===== src/rtl/aes_uart_pkg.sv =====
// Shared constants and types for the AES-over-UART frame path.
// Frame = 14 payload bytes followed by a CRC-16-CCITT (MSB-first, seed FFFF, no final XOR).
// Used by both the receive and transmit sides.
package aes_uart_pkg;

  localparam int          FRAME_BYTES = 16;
  localparam int          CRC_BYTES   = 2;
  localparam logic [15:0] CRC_POLY    = 16'h1021;
  localparam logic [15:0] CRC_INIT    = 16'hFFFF;

  localparam int PAYLOAD_BYTES = FRAME_BYTES - CRC_BYTES;
  localparam int PAYLOAD_W     = PAYLOAD_BYTES * 8;
  localparam int FRAME_W       = FRAME_BYTES * 8;
  localparam int CRC_W         = CRC_BYTES * 8;
  localparam int CNT_W         = 4;

  typedef enum logic [1:0] {
    ST_RX     = 2'd0,
    ST_HOLD   = 2'd1,
    ST_RESULT = 2'd2
  } rx_state_e;

endpackage


===== src/rtl/top_rx_if.sv =====
// Byte-path / result bundle between the UART deserializer, the receiver and the AES core.
// master drives bytes and the check request; slave (the receiver) returns the result.
// No handshake: one byte per clock while the receiver is capturing.
interface top_rx_if;
  import aes_uart_pkg::*;

  logic [7:0]           serial_in;
  logic                 crc_en;
  logic                 valid;
  logic [PAYLOAD_W-1:0] data_out;

  modport master (
    output serial_in,
    output crc_en,
    input  valid,
    input  data_out
  );

  modport slave (
    input  serial_in,
    input  crc_en,
    output valid,
    output data_out
  );

endinterface


===== src/rtl/crc16_byte_step.sv =====
// Advances a CRC-16 (CRC_POLY, MSB-first, non-reflected) by one whole byte.
// Purely combinational, zero latency.
// No backpressure; the caller decides when to register the result.
module crc16_byte_step
  import aes_uart_pkg::*;
(
  input  logic [15:0] crc_i,
  input  logic [7:0]  data_i,
  output logic [15:0] crc_o
);

  logic [15:0] crc_work;

  // Eight unrolled shift/XOR steps with the byte pre-aligned under the CRC MSB.
  always_comb begin
    crc_work = crc_i ^ {data_i, 8'h00};
    for (int i = 0; i < 8; i++) begin
      if (crc_work[15]) begin
        crc_work = {crc_work[14:0], 1'b0} ^ CRC_POLY;
      end else begin
        crc_work = {crc_work[14:0], 1'b0};
      end
    end
    crc_o = crc_work;
  end

endmodule


===== src/rtl/top_rx.sv =====
// Captures a 16-byte frame (14 payload + CRC-16), checks the CRC on request, publishes payload + valid.
// Capture takes 16 cycles; result appears one cycle after crc_en is seen in HOLD.
// No backpressure on the byte path: every RX cycle consumes serial_in; HOLD ignores it until crc_en.
module top_rx
  import aes_uart_pkg::*;
(
  input  logic     clk,
  input  logic     reset,
  top_rx_if.slave  bus
);

  localparam logic [CNT_W-1:0] LAST_CNT = CNT_W'(FRAME_BYTES - 1);
  localparam logic [CNT_W-1:0] PAY_CNT  = CNT_W'(PAYLOAD_BYTES);

  rx_state_e            state_q, state_d;
  logic [CNT_W-1:0]     cnt_q, cnt_d;
  logic [FRAME_W-1:0]   frame_q, frame_d;
  logic [15:0]          crc_q, crc_d;
  logic                 valid_q, valid_d;
  logic [PAYLOAD_W-1:0] data_q, data_d;
  logic [15:0]          crc_step;

  // The running CRC folds the current incoming byte; only payload bytes are accepted into crc_q.
  crc16_byte_step u_crc_step (
    .crc_i  (crc_q),
    .data_i (bus.serial_in),
    .crc_o  (crc_step)
  );

  // State, counter, frame, CRC and output registers.
  always_ff @(posedge clk or posedge reset) begin
    if (reset) begin
      state_q <= ST_RX;
      cnt_q   <= '0;
      frame_q <= '0;
      crc_q   <= CRC_INIT;
      valid_q <= 1'b0;
      data_q  <= '0;
    end else begin
      state_q <= state_d;
      cnt_q   <= cnt_d;
      frame_q <= frame_d;
      crc_q   <= crc_d;
      valid_q <= valid_d;
      data_q  <= data_d;
    end
  end

  // Next-state logic: capture in RX, wait for a request in HOLD, hold the result while requested.
  always_comb begin
    state_d = state_q;
    cnt_d   = cnt_q;
    frame_d = frame_q;
    crc_d   = crc_q;
    valid_d = valid_q;
    data_d  = data_q;

    case (state_q)
      ST_RX: begin
        // Shift in from the LSB end so the first byte ends up at the top of the frame.
        frame_d = {frame_q[FRAME_W-9:0], bus.serial_in};
        cnt_d   = cnt_q + 1'b1;
        if (cnt_q < PAY_CNT) begin
          crc_d = crc_step;
        end
        if (cnt_q == LAST_CNT) begin
          state_d = ST_HOLD;
        end
      end

      ST_HOLD: begin
        // Result registers load on the same edge that enters RESULT, giving one cycle of latency.
        if (bus.crc_en) begin
          state_d = ST_RESULT;
          data_d  = frame_q[FRAME_W-1 -: PAYLOAD_W];
          valid_d = (crc_q == frame_q[CRC_W-1:0]);
        end
      end

      ST_RESULT: begin
        // data_out is deliberately left alone so the AES core can still read the last payload.
        if (!bus.crc_en) begin
          state_d = ST_RX;
          cnt_d   = '0;
          crc_d   = CRC_INIT;
          valid_d = 1'b0;
        end
      end

      default: begin
        state_d = ST_RX;
      end
    endcase
  end

  assign bus.valid    = valid_q;
  assign bus.data_out = data_q;

endmodule


===== src/flat_wrapper.sv =====
// flat-port wrapper written by rule: the top's interface ports become plain ports
module top_rx_flat import aes_uart_pkg::*;
  (clk, reset, bus_serial_in, bus_crc_en, bus_valid, bus_data_out);
  top_rx_if bus_i ();
  input  logic clk;
  input  logic reset;
  input wire logic [$bits(bus_i.serial_in)-1:0] bus_serial_in;
  input wire logic [$bits(bus_i.crc_en)-1:0] bus_crc_en;
  output wire logic [$bits(bus_i.valid)-1:0] bus_valid;
  output wire logic [$bits(bus_i.data_out)-1:0] bus_data_out;
  assign bus_i.serial_in = bus_serial_in;
  assign bus_i.crc_en = bus_crc_en;
  assign bus_valid = bus_i.valid;
  assign bus_data_out = bus_i.data_out;
  top_rx u_core (.clk(clk), .reset(reset), .bus(bus_i));
endmodule

===== config.mk =====
export PLATFORM = ihp-sg13g2
export DESIGN_NAME = top_rx_flat
export DESIGN_NICKNAME = d
export VERILOG_FILES = /design/src/rtl/aes_uart_pkg.sv /design/src/rtl/top_rx_if.sv /design/src/rtl/crc16_byte_step.sv /design/src/rtl/top_rx.sv /design/src/flat_wrapper.sv
export SDC_FILE = /design/constraint.sdc
export NUM_CORES = 1
export LEC_CHECK = 0
export ABC_AREA = 1
export ABC_CLOCK_PERIOD_IN_PS = 6600
export BUFFER_PORTS_ARGS = -buffer_cell sg13g2_buf_2
export CAP_MARGIN = 10
export CORE_MARGIN = 30
export CORE_UTILIZATION = 30
export DETAILED_ROUTE_END_ITERATION = 7
export PLACE_DENSITY = 0.59
export SLEW_MARGIN = 10
export SYNTH_ARGS = -nofsm -noshare
export SYNTH_HDL_FRONTEND = slang
export SYNTH_SLANG_ARGS = --single-unit

===== constraint.sdc =====
create_clock -name clk -period 6.6 [get_ports clk]
set_clock_uncertainty 0.2 [all_clocks]
set_input_delay 0.33 -clock clk [delete_from_list [all_inputs] [get_ports clk]]
set_output_delay 0.33 -clock clk [all_outputs]
set_load 0.02 [all_outputs]

### Word level (Yosys, flattened, before mapping)

Index checks and enable logic that the tools add are counted.

| storage, ports and cells | value |
|---|---|
| output and inout port bits | 113 |
| register bits after elaboration | 263 |
| word-level logic and storage cells | 53 |

| cells by class | value |
|---|---|
| bitwise operators | 9 |
| reductions and logical operators | 8 |
| add/sub/neg operators | 1 |
| magnitude comparators | 1 |
| equal/unequal tests | 8 |
| multiplexer cells | 20 |

Operators with widths:

| kind | number |
|---|---|
| 13-bit two-way mux | 8 |
| 16-bit two-way mux | 2 |
| 16-bit one-hot mux with 2 select lines | 1 |
| 3-bit NOT | 8 |
| 16-bit equality test | 1 |
| 16-bit bitwise XOR | 1 |
| 3-bit AND reduction | 3 |
| 4-bit one-hot mux with 2 select lines | 1 |
| 2-bit two-way mux | 3 |
| 2-bit one-hot mux with 3 select lines | 1 |
| 4-bit by 1-bit adder with 4-bit output (second input constant) | 1 |
| 4-bit equality test (second input constant) | 1 |
| 4-bit < comparator (second input constant) | 1 |
| 4-bit two-way mux | 1 |
| 2-bit by 1-bit inequality test with 1-bit output (second input constant) | 2 |
| 2-bit inequality test (second input constant) | 2 |
| 2-bit AND reduction | 2 |
| 2-bit nonzero test | 2 |
| 2-bit by 1-bit equality test with 1-bit output (second input constant) | 1 |
| 2-bit equality test (second input constant) | 1 |
| 2-bit logical NOT | 1 |
| 1-bit two-way mux | 2 |
| 1-bit one-hot mux with 2 select lines | 1 |

### Longest topological paths before layout

Gate-level depths: netlist of run 1.

| logic depth | value |
|---|---|
| depth in word-level cells | 19 |
| mapped depth | 8 |

### Cells and area by module

A second synthesis of run 1 with hierarchy kept.

| second synthesis, totals | value |
|---|---|
| cell total of the unflattened synthesis | 1088 |
| area total of the unflattened synthesis | 19562.9 um^2 |

By module, submodules not included:

| module | cells each | sequential area each (um^2) | area each (um^2) | times used |
|---|---|---|---|---|
| top_rx | 1023 | 12884.1 | 18916.9 | 1 |
| crc16_byte_step | 65 | 0.0 | 645.9 | 1 |

### Worst setup path after synthesis of run 1

OpenSTA, ideal clock, no wires.

| timing | value |
|---|---|
| path type | input-to-reg |
| start | input port bus_serial_in[7] |
| end | register u_core.crc_q[15] |
| buffers on the path | 0 |
| setup time | 119 ps |
| arrival time | 860 ps |
| path slack | 5421 ps |
| cell stages on the path | 5 |
| required time | 6281 ps |
| path through | xnor2_1 -> xnor2_1 -> nand2_1 -> nand3_1 -> nand2_2 |

| between the ends | value |
|---|---|
| cells in the longest elaborated chain, start to end | 5 |

Ends and longest elaborated chain:

| element | RTL line | text |
|---|---|---|
| start: declaration | flat_wrapper.sv:7 | `input wire logic [$bits(bus_i.serial_in)-1:0] bus_serial_in;` |
| 16-bit bitwise XOR | crc16_byte_step.sv:16 | `crc_work = crc_i ^ {data_i, 8'h00};` |
| 13-bit two-way mux (2 in a row) | crc16_byte_step.sv:18 | `if (crc_work[15]) begin` |
| 16-bit two-way mux | top_rx.sv:63 | `if (cnt_q < PAY_CNT) begin` |
| 16-bit one-hot mux with 2 select lines | top_rx.sv:58 | `case (state_q)` |
| end signal: assignment | top_rx.sv:43 | `crc_q <= crc_d;` |
| end: declaration | top_rx.sv:18 | `logic [15:0] crc_q, crc_d;` |

No other way between the ends. The select of a mux whose other input is x is not followed.
A chain may end at the register's enable or synchronous reset.

### Worst setup path after layout of run 1

| timing | value |
|---|---|
| start | register u_core.state_q[0] |
| end | register u_core.frame_q[126] |

| between the ends | value |
|---|---|
| cells in the longest elaborated chain, start to end | 1 |

Ends and longest elaborated chain:

| element | RTL line | text |
|---|---|---|
| start: declaration | top_rx.sv:15 | `rx_state_e state_q, state_d;` |
| start signal: assignment | top_rx.sv:40 | `state_q <= state_d;` |
| 2-bit logical NOT | top_rx.sv:58 |  |
| end signal: assignment | top_rx.sv:42 | `frame_q <= frame_d;` |
| end: declaration | top_rx.sv:17 | `logic [FRAME_W-1:0] frame_q, frame_d;` |

No other way between the ends.

==> results of run 1 <==
[final timing paths]
| check | end | slack (ps) |
|---|---|---|
| min in group asynchronous | u_core.frame_q[44]$_DFFE_PP0P_ | 160 |
| setup reg to reg | u_core.frame_q[126]$_DFFE_PP0P_ | 4630 |
| hold reg to reg | u_core.frame_q[125]$_DFFE_PP0P_ | 80 |
| max in group asynchronous | u_core.bus.data_out[16]$_DFFE_PP0P_ | 4710 |
| hold / removal | u_core.frame_q[4]$_DFFE_PP0P_ | 40 |
| setup / recovery | u_core.frame_q[126]$_DFFE_PP0P_ | 4630 |
[cells by family (layout without fill, tap and decap cells)]
logic type / Yosys count / after routing / share of synthesized area (%)
buffers and inverters: 180 / 426 / 6.19
and+or+nand+nor: 328 / 328 / 12.6
xor gates and xnor gates: 30 / 30 / 2.24
DFF: 263 / 263 / 66.3
AOI/OAI and AO/OA: 243 / 243 / 11.4
muxes: 15 / 15 / 1.40
[registers in the layout, summed over array words and instances, names as in the netlist]
| signal | count |
|---|---|
| u_core.bus.data_out | 112 |
| u_core.state_q | 2 |
| u_core.crc_q | 16 |
| u_core.bus.valid | 1 |
| u_core.cnt_q | 4 |
| u_core.frame_q | 128 |
[cells in the final DEF, fill, tap and decap left out, drive strengths merged, types with 2 or more instances in the layout]
cell type / instances
xnor2: 23
nand2: 283
nand3: 14
nand2b: 2
xor2: 7
mux2: 15
buf: 293
nor2: 25
dlygate4sd3: 6
dfrbpq: 263
a21oi: 16
inv: 127
o21ai: 227
[per-layer routing]
metal	track usage (%)	share of wire, %	up-vias
Metal2	11.1	52	3391
Metal4	0	0.42	0
Metal3	8.55	48	32
Metal5	0	0	-
Metal1	-	-	4069
[worst max-delay path, cell delays in order, from the launching register on]
cell and delay, ps:
dfrbpq_1 220, nor2_2 80, buf_1 160, buf_1 140, buf_1 170, buf_1 170, buf_1 180, buf_1 200
buf_1 190, nand2_1 80, o21ai_1 40
[final cells by class]
class,instances,area [um2]
fill,4080,41200
multi-input combinational,616,5360
clock inverter,1,5.44
inverter,126,699
sequential,263,12900
clock buffer,49,2030
timing repair buffer,250,2090
[metrics by stage]
step | setup WS [ps] | util, %
floorplan | 1420 | -
global route | 4410 | 35.9
detailed placement | 4370 | 32.6
global placement | 4440 | 32.6
CTS | 4610 | 35.8
finish | 4630 | 35.9
[power by group]
| part | switching (uW) | internal, uW | total (uW) |
|---|---|---|---|
| clock network | 478 | 977 | 1460 |
| logic | 1140 | 648 | 1790 |
| registers | 287 | 3240 | 3520 |
==> impl_metrics.ini, run 1 <==
[worst_setup_path]
critical_path_class = flop to flop
startpoint = u_core.state_q[0]$_DFFE_PP0P_
reg2regPathDepth = 10
startpoint_type = flop
cp-end-kind = flop
worstPathMaxFanout = 8
r2r-start = u_core.state_q[0]$_DFFE_PP0P_
cp.arrival_ps = 1930
worstPathRequired_ps = 6570

[die]
num_rows = 67
tap_cells = 0
die_h_um = 315
coreArea_um2 = 64300
initial_core_util_pct = 30.2
fp.dieW_um = 315
ios = 124
die-area_um2 = 99000

[sta]
setup_violations = 0
tightestPinTransition_ps = 330
drv_fanout = 0
hold_violations = 0
slew_headroom_pct = 86.9
tns_ps = 0
max_freq_mhz = 509
finalMaxSlewViolations = 0
whs_ps = 38.7
fin_crit_sh_pct = 29.8
grt_setup_unrepaired = no
fin_crit_ps = 1970

[clocking]
cts.sinks = 263
cts_setup_buffers = 0
numCtsBuffers = 42
cts_tree = done
ctsHoldBuffers = 5
cts_resized = 0
cts-root-buf = buf_8
clk_latency_ps = 300
cts.clk_slew.worst_paths_ps = 20
h-tree-depth = 3
clk_path_buf_depth = 3

[synthesis]
yosysWarningCount = 1
ys_top_cells_by_count = 279 x nand2_1, 263 x dfrbpq_1, 227 x o21ai_1, 125 x inv_1, 33 x buf_2
synth_cells = 1059
yosys-top-cells-area = dfrbpq_1 66%, o21ai_1 11%, nand2_1 10%, inv_1 3.5%, xnor2_1 1.7%
synth-seq-cells = 263
seq_area_frac_synth_pct = 66.3
syn-cell-area_um2 = 19400
post-synth-top-count-cell = nand2_1
synth_area_leader_cell = dfrbpq_1
ys.flop_type = dfrbpq_1
yosysTopAreaCellShare_pct = 66.3
yosys.cell_types.count = 23
syn-mean-instance-area_um2 = 18.4
synth_nets = 1070

[final_layout]
final_cell_area_um2 = 23100
diodes = 0
nNetsFinal = 1310
stdcell_count = 1305
drive_gt1_share_pct = 13.7
area_growth_pct = 18.6

[place]
dpl-instance-area_um2 = 20900
placed_cells = 1249
routabilityCongestion = 0.504
post-dp-hpwl_um = 28800
portBuffers = 123

[pwr]
p_total_uw = 6770
p_leak_uw = 2.72
power_density_nw_per_um2 = 294
vdd_drop_max_v = 0.00584

[routing]
detail_route.iter0.violations = 233
route.metal3.wl_um = 17500
wirelength_um = 36800
dr.pass1.iters = 4
metal2_length_um = 19100
wl_per_cell_um = 28.2
vias = 7492
wl_metal4_um = 153
ant_nets = 0
post-route-drc-count = 0
vias_per_cell = 5.74

[global_routing]
gr-total-overflow = 0
grt_pass1_vias = 8095
grt_start_max_net_pins = 9
antenna_found_initial = 0
grt_usage_pct = 4.87
grt_pass1_wl_um = 56100

[flow_run]
max_cap_viol_count = 0

[min_path]
min-delay-path-class = input pin to flop
hold_path_depth = 2
hp-start = bus_serial_in[4]

[run_status]
status = finished clean
(Power assumes the default switching activity.)
==> run 2, diff against run 1 <==
ABC_CLOCK_PERIOD_IN_PS = 1800   (was 6600)
PLACE_DENSITY = 0.6   (was 0.59)
clock period = 1.8 ns   (was 6.6 ns; I/O delays follow)
==> run 2 against run 1 <==
Net effect: worst setup slack worse by 4200 ps; final area is 1.3% higher; wire length is 0.51% higher; first-iteration DRC count is 6.0% higher; register-to-register slack worse by 4200 ps; critical path depth is 4 lower; worst hold slack better by 41 ps; sequential share of layout area is 0.69 points lower; via count is 1.2% higher; count of clock-buffer cells in the layout stayed put; critical endpoint is now u_core.frame_q[104]$_DFFE_PP0P_; highest routed layer is now Metal5.
==> impl_metrics.ini, run 2 (synthesized netlist as in run 1, its figures left out) <==
[flow_run]
max_cap_viol_count = 0

[place]
portBuffers = 123
post-dp-hpwl_um = 28900
placed_cells = 1270
pre_cts_ws_ps = 385
routabilityCongestion = 0.508

[clocking]
cts_setup_buffers = 0
cts_resized = 0
cts.sinks = 263
clk_latency_ps = 300
clk_path_buf_depth = 3
cts_tree = done
cts.clk_slew.worst_paths_ps = 30
cts-root-buf = buf_8
h-tree-depth = 3
ctsHoldBuffers = 10
numCtsBuffers = 42

[routing]
dr.pass1.iters = 4
wl_per_cell_um = 27.8
route.metal3.wl_um = 17000
vias = 7580
detail_route.iter0.violations = 247
ant_nets = 0
metal2_length_um = 19700
post-route-drc-count = 0
vias_per_cell = 5.70
wirelength_um = 37000
wl_metal4_um = 239

[global_routing]
gr-usage-metal4_pct = 0
grt.busiest_layer = Metal2
grt_pass1_wl_um = 55600
grt_start_max_net_pins = 9
grt_pass1_vias = 7945
grtUsagemetal3_pct = 8.11
grtUsagemetal2_pct = 11.4
gr-total-overflow = 0
grt_usage_pct = 4.80
antenna_found_initial = 0

[sta]
finalMaxSlewViolations = 0
fin_crit_sh_pct = 75.7
worst_slack_ps = 437
tightestPinTransition_ps = 348
slew_headroom_pct = 86.1
fin_crit_ps = 1360
max_freq_mhz = 734
tns_ps = 0
whs_ps = 79.3
setup_violations = 0
grt_setup_unrepaired = no
hold_violations = 0
drv_fanout = 0

[pwr]
p_sw_share_pct = 28.1
share_comb_of_total_power_pct = 26.9
power.switching_uw = 6990
power_frac_clock_pct = 21.4
power_density_nw_per_um2 = 1070
vdd_drop_max_v = 0.0101
seqPwrFrac_pct = 51.7
p_int_uw = 17900
p_leak_uw = 2.72

[die]
tap_cells = 0
ios = 124
die-area_um2 = 99000
coreArea_um2 = 64300
initial_core_util_pct = 30.2
die_h_um = 315
fp.dieW_um = 315
num_rows = 67

[final_layout]
nNetsFinal = 1335
drive_gt1_share_pct = 14.4
largest_register_ffs = 128
diodes = 0
area_growth_pct = 20.1
final_common_cell = nand2_1
post-route-util_pct = 36.3
regMostFlops = u_core.frame_q
stdcell_count = 1330
nFillCells = 3980
layout_common_cells = 279 x nand2_1, 263 x dfrbpq_1, 227 x o21ai_1

[worst_setup_path]
cp.arrival_ps = 1330
startpoint_type = flop
r2r_end = u_core.frame_q[104]$_DFFE_PP0P_
cp-end-kind = flop
worstPathRequired_ps = 1770
rrSetupSlack_ps = 440
r2r-start = u_core.state_q[0]$_DFFE_PP0P_
reg2regPathDepth = 6
worstPathMaxFanout = 8
critical_path_class = flop to flop

[run_status]
status = finished clean

[min_path]
hold_path_depth = 2
min-delay-path-class = flop to flop
whs_endpoint = u_core.frame_q[92]$_DFFE_PP0P_
hp-start = u_core.frame_q[84]$_DFFE_PP0P_
==> run 2: cell types whose count changed in the layout (fill, tap and decap cells not counted), sizes merged <==
cell	change
buf	+21
dlygate4sd3	+4
==> run 2: cell type report <==
class                      instances  area [um2]  area share, %
clock buffer                      49        2030           8.68
clock inverter                     1        5.44         0.0233
inverter                         126         704           3.01
multi-input combinational        616        5360           22.9
sequential                       263       12900           55.2
timing repair buffer             275        2380           10.2
==> run 2: power groups by stage <==
stage | logic, uW | clock network, uW | registers, uW
finish | 6700 | 5320 | 12900
global route | 7640 | 5610 | 13100
CTS | 6870 | 5400 | 12900
detailed placement | 6790 | 0 | 13000
global placement | 6690 | 0 | 13000
floorplan | 4050 | 0 | 13200
==> run 2: routing by layer <==
layer | vias to the layer above | part of all wire [%]
Metal5 | - | 0.014
Metal4 | 2 | 0.65
Metal3 | 50 | 46
Metal2 | 3408 | 53
Metal1 | 4120 | -
==> run 2: critical path: stages (launching register included) <==
cell and delay, ps:
dfrbpq_1 210, nor2_2 100, buf_1 200, buf_1 180
buf_1 200, nand2_1 90, o21ai_1 50
==> run 2: per-stage QoR <==
stage | power [uW] | area (um2)
after floorplan | 17300 | 19500
after global placement | 19600 | 21200
after detailed placement | 19800 | 21200
after CTS | 25200 | 23400
after global routing | 26400 | 23400
final | 24900 | 23400
==> run 2: how the worst max path moves through the flow <==
stage / startpoint / slack (ps) / end / depth (start not counted)
after floorplan: reset / 150 / u_core.bus.data_out[0]$_DFFE_PP0P_ / 1
after global placement: u_core.state_q[0]$_DFFE_PP0P_ / 420 / u_core.frame_q[21]$_DFFE_PP0P_ / 7
after detailed placement: u_core.state_q[0]$_DFFE_PP0P_ / 380 / u_core.frame_q[20]$_DFFE_PP0P_ / 7
after CTS: u_core.state_q[0]$_DFFE_PP0P_ / 380 / u_core.frame_q[109]$_DFFE_PP0P_ / 6
after global routing: u_core.state_q[1]$_DFFE_PP0P_ / 250 / u_core.frame_q[35]$_DFFE_PP0P_ / 6
final: u_core.state_q[0]$_DFFE_PP0P_ / 440 / u_core.frame_q[104]$_DFFE_PP0P_ / 6
==> run 3, diff against run 2 <==
ABC_CLOCK_PERIOD_IN_PS = 1170   (was 1800)
clock period = 1.17 ns   (was 1.8 ns; I/O delays follow)
==> run 3 against run 2 <==
Net effect: the flow now finishes with violations (setup timing); cell count is 4.4% higher; power grew 67%; sequential power is 53% higher; critical endpoint is now u_core.crc_q[9]$_DFFE_PP1P_; wire length grew 5.0%; global-route usage grew 0.27 points; worst setup slack got worse by 460 ps; combinational power rose by 100%; final area increased by 7.0%; via count increased by 3.2%; die area unchanged; maximum frequency increased by 14%.
==> impl_metrics.ini, run 3 (synthesized netlist as in run 1, its figures left out) <==
[run_status]
status = complete, but fails checks
violations = setup timing

[worst_setup_path]
crit_chain = nor2_2 > buf_2 > nand4_1 > buf_4 > nand2_2 > buf_2 > nand2_1 > o21ai_1
cp_top_family = buffers and inverters
r2r-start = u_core.state_q[0]$_DFFE_PP0P_
crit_slowest_cell = dfrbpq_2
crit_top_cell = buf_2
rrSetupSlack_ps = -30
critPathMaxStageDelay_ps = 190
worstPathRequired_ps = 1140
startpoint_type = flop
cp.arrival_ps = 1170
critical_path_class = flop to flop
critPathBufInv = 3
cp-end-kind = flop
startpoint = u_core.state_q[0]$_DFFE_PP0P_
worstPathMaxFanout = 5

[routing]
vias_per_cell = 5.63
wl_per_cell_um = 27.9
metal2_length_um = 20400
vias = 7820
wirelength_um = 38800
route.metal3.wl_um = 18200
ant_nets = 0
dr.pass1.iters = 4
wl_metal4_um = 222
post-route-drc-count = 0
detail_route.iter0.violations = 327

[sta]
hold_violations = 0
fin_crit_ps = 1200
worst_slack_ps = -27.8
setup_violations = 8
tightestPinTransition_ps = 238
finalMaxSlewViolations = 0
grt_setup_unrepaired = yes
slew_headroom_pct = 90.5
whs_ps = 80.1
drv_fanout = 0
max_freq_mhz = 835
tns_ps = -89.6
fin_crit_sh_pct = 102

[clocking]
clk_path_buf_depth = 3
cts.sinks = 263
cts_tree = done
cts.clk_slew.worst_paths_ps = 30
numCtsBuffers = 42
clk_latency_ps = 300
h-tree-depth = 3
cts-root-buf = buf_8

[die]
die_h_um = 315
die-area_um2 = 99000
fp.dieW_um = 315
num_rows = 67
coreArea_um2 = 64300
tap_cells = 0
ios = 124
initial_core_util_pct = 30.2

[final_layout]
regMostFlops = u_core.frame_q
largest_register_ffs = 128
final_cell_area_um2 = 25000
final_common_cell = dfrbpq_1
drive_gt1_share_pct = 22.9
nFillCells = 3910
nNetsFinal = 1394
diodes = 0
layout_common_cells = 261 x dfrbpq_1, 255 x nand2_1, 227 x o21ai_1
post-route-util_pct = 38.9
area_growth_pct = 28.6

[pwr]
vdd_drop_max_v = 0.0142
p_total_uw = 41600
seqPwrFrac_pct = 47.6
power.switching_uw = 11600
p_sw_share_pct = 27.7
p_leak_uw = 2.65
p_int_uw = 30100
power_frac_clock_pct = 19.7
power_density_nw_per_um2 = 1670
share_comb_of_total_power_pct = 32.6

[global_routing]
gr-total-overflow = 0
grt_pass1_wl_um = 58700
grt_pass1_vias = 8373
antenna_found_initial = 0
grt_usage_pct = 5.07
grt_start_max_net_pins = 9

[min_path]
hp-start = u_core.frame_q[57]$_DFFE_PP0P_
min-delay-path-class = flop to flop

[place]
portBuffers = 123
post-dp-hpwl_um = 30100
dpl-instance-area_um2 = 22000
routabilityCongestion = 0.506

[flow_run]
max_cap_viol_count = 0
==> run 3: cell count changes in the layout (fill, tap and decap cells not counted), sizes merged <==
cell  before  now
buf      314  373
==> run 3: layer usage <==
| layer | vias to the layer above | global-route usage, % | share of wire, % |
|---|---|---|---|
| Metal1 | 4237 | - | - |
| Metal2 | 3531 | 11.7 | 52 |
| Metal3 | 50 | 8.87 | 47 |
| Metal4 | 2 | 0 | 0.57 |
| Metal5 | - | 0 | 0.021 |
==> run 3: tightest hold or removal path, cell delays in order (launching register included) <==
cell	delay, ps
dfrbpq_1	170
nand2_1	40
o21ai_1	40
==> run 3: final cells by class <==
class / count / area [um2] / area share (%)
Clock buffer: 49 / 2030 / 8.11
Clock inverter: 1 / 5.44 / 0.0218
Inverter: 126 / 711 / 2.85
Multi-Input combinational cell: 616 / 5450 / 21.8
Sequential cell: 263 / 12900 / 51.6
Timing Repair Buffer: 334 / 3920 / 15.7
==> run 3: power by group through the flow <==
stage          logic (uW)  registers (uW)  clock network, uW
2_1_floorplan        6240           20300                  0
3_3_place_gp        11700           19900                  0
3_5_place_dp        12000           19900                  0
4_1_cts             12600           19900               8320
5_1_grt             15200           20200               8650
6_report            13600           19800               8220
==> run 3: stage by stage <==
stage / setup slack (ps) / std cells
final: -27.8 / 1389
after global routing: -79.4 / 1389
after CTS: -13.1 / 1385
after detailed placement: -284 / 1319
after global placement: -45.7 / 1313
after floorplan: 97.9 / 1059
==> run 3: final timing paths <==
| check | to | cells past startpoint |
|---|---|---|
| worst max-delay path | u_core.crc_q[9]$_DFFE_PP1P_ | 8 |
| worst min-delay path | u_core.frame_q[65]$_DFFE_PP0P_ | 2 |
| worst max register to register | u_core.crc_q[9]$_DFFE_PP1P_ | 8 |
| worst min register to register | u_core.frame_q[65]$_DFFE_PP0P_ | 2 |
| max in group asynchronous | u_core.frame_q[39]$_DFFE_PP0P_ | 5 |
| min in group asynchronous | u_core.frame_q[92]$_DFFE_PP0P_ | 3 |
==> run 3: timing repair <==
item	in CTS	in global routing
gates resized for setup	40	91
hold buffers	10	0
setup buffers	8	6
setup endpoints to repair	136	193
hold endpoints to repair	70	0
pin swaps	1	23
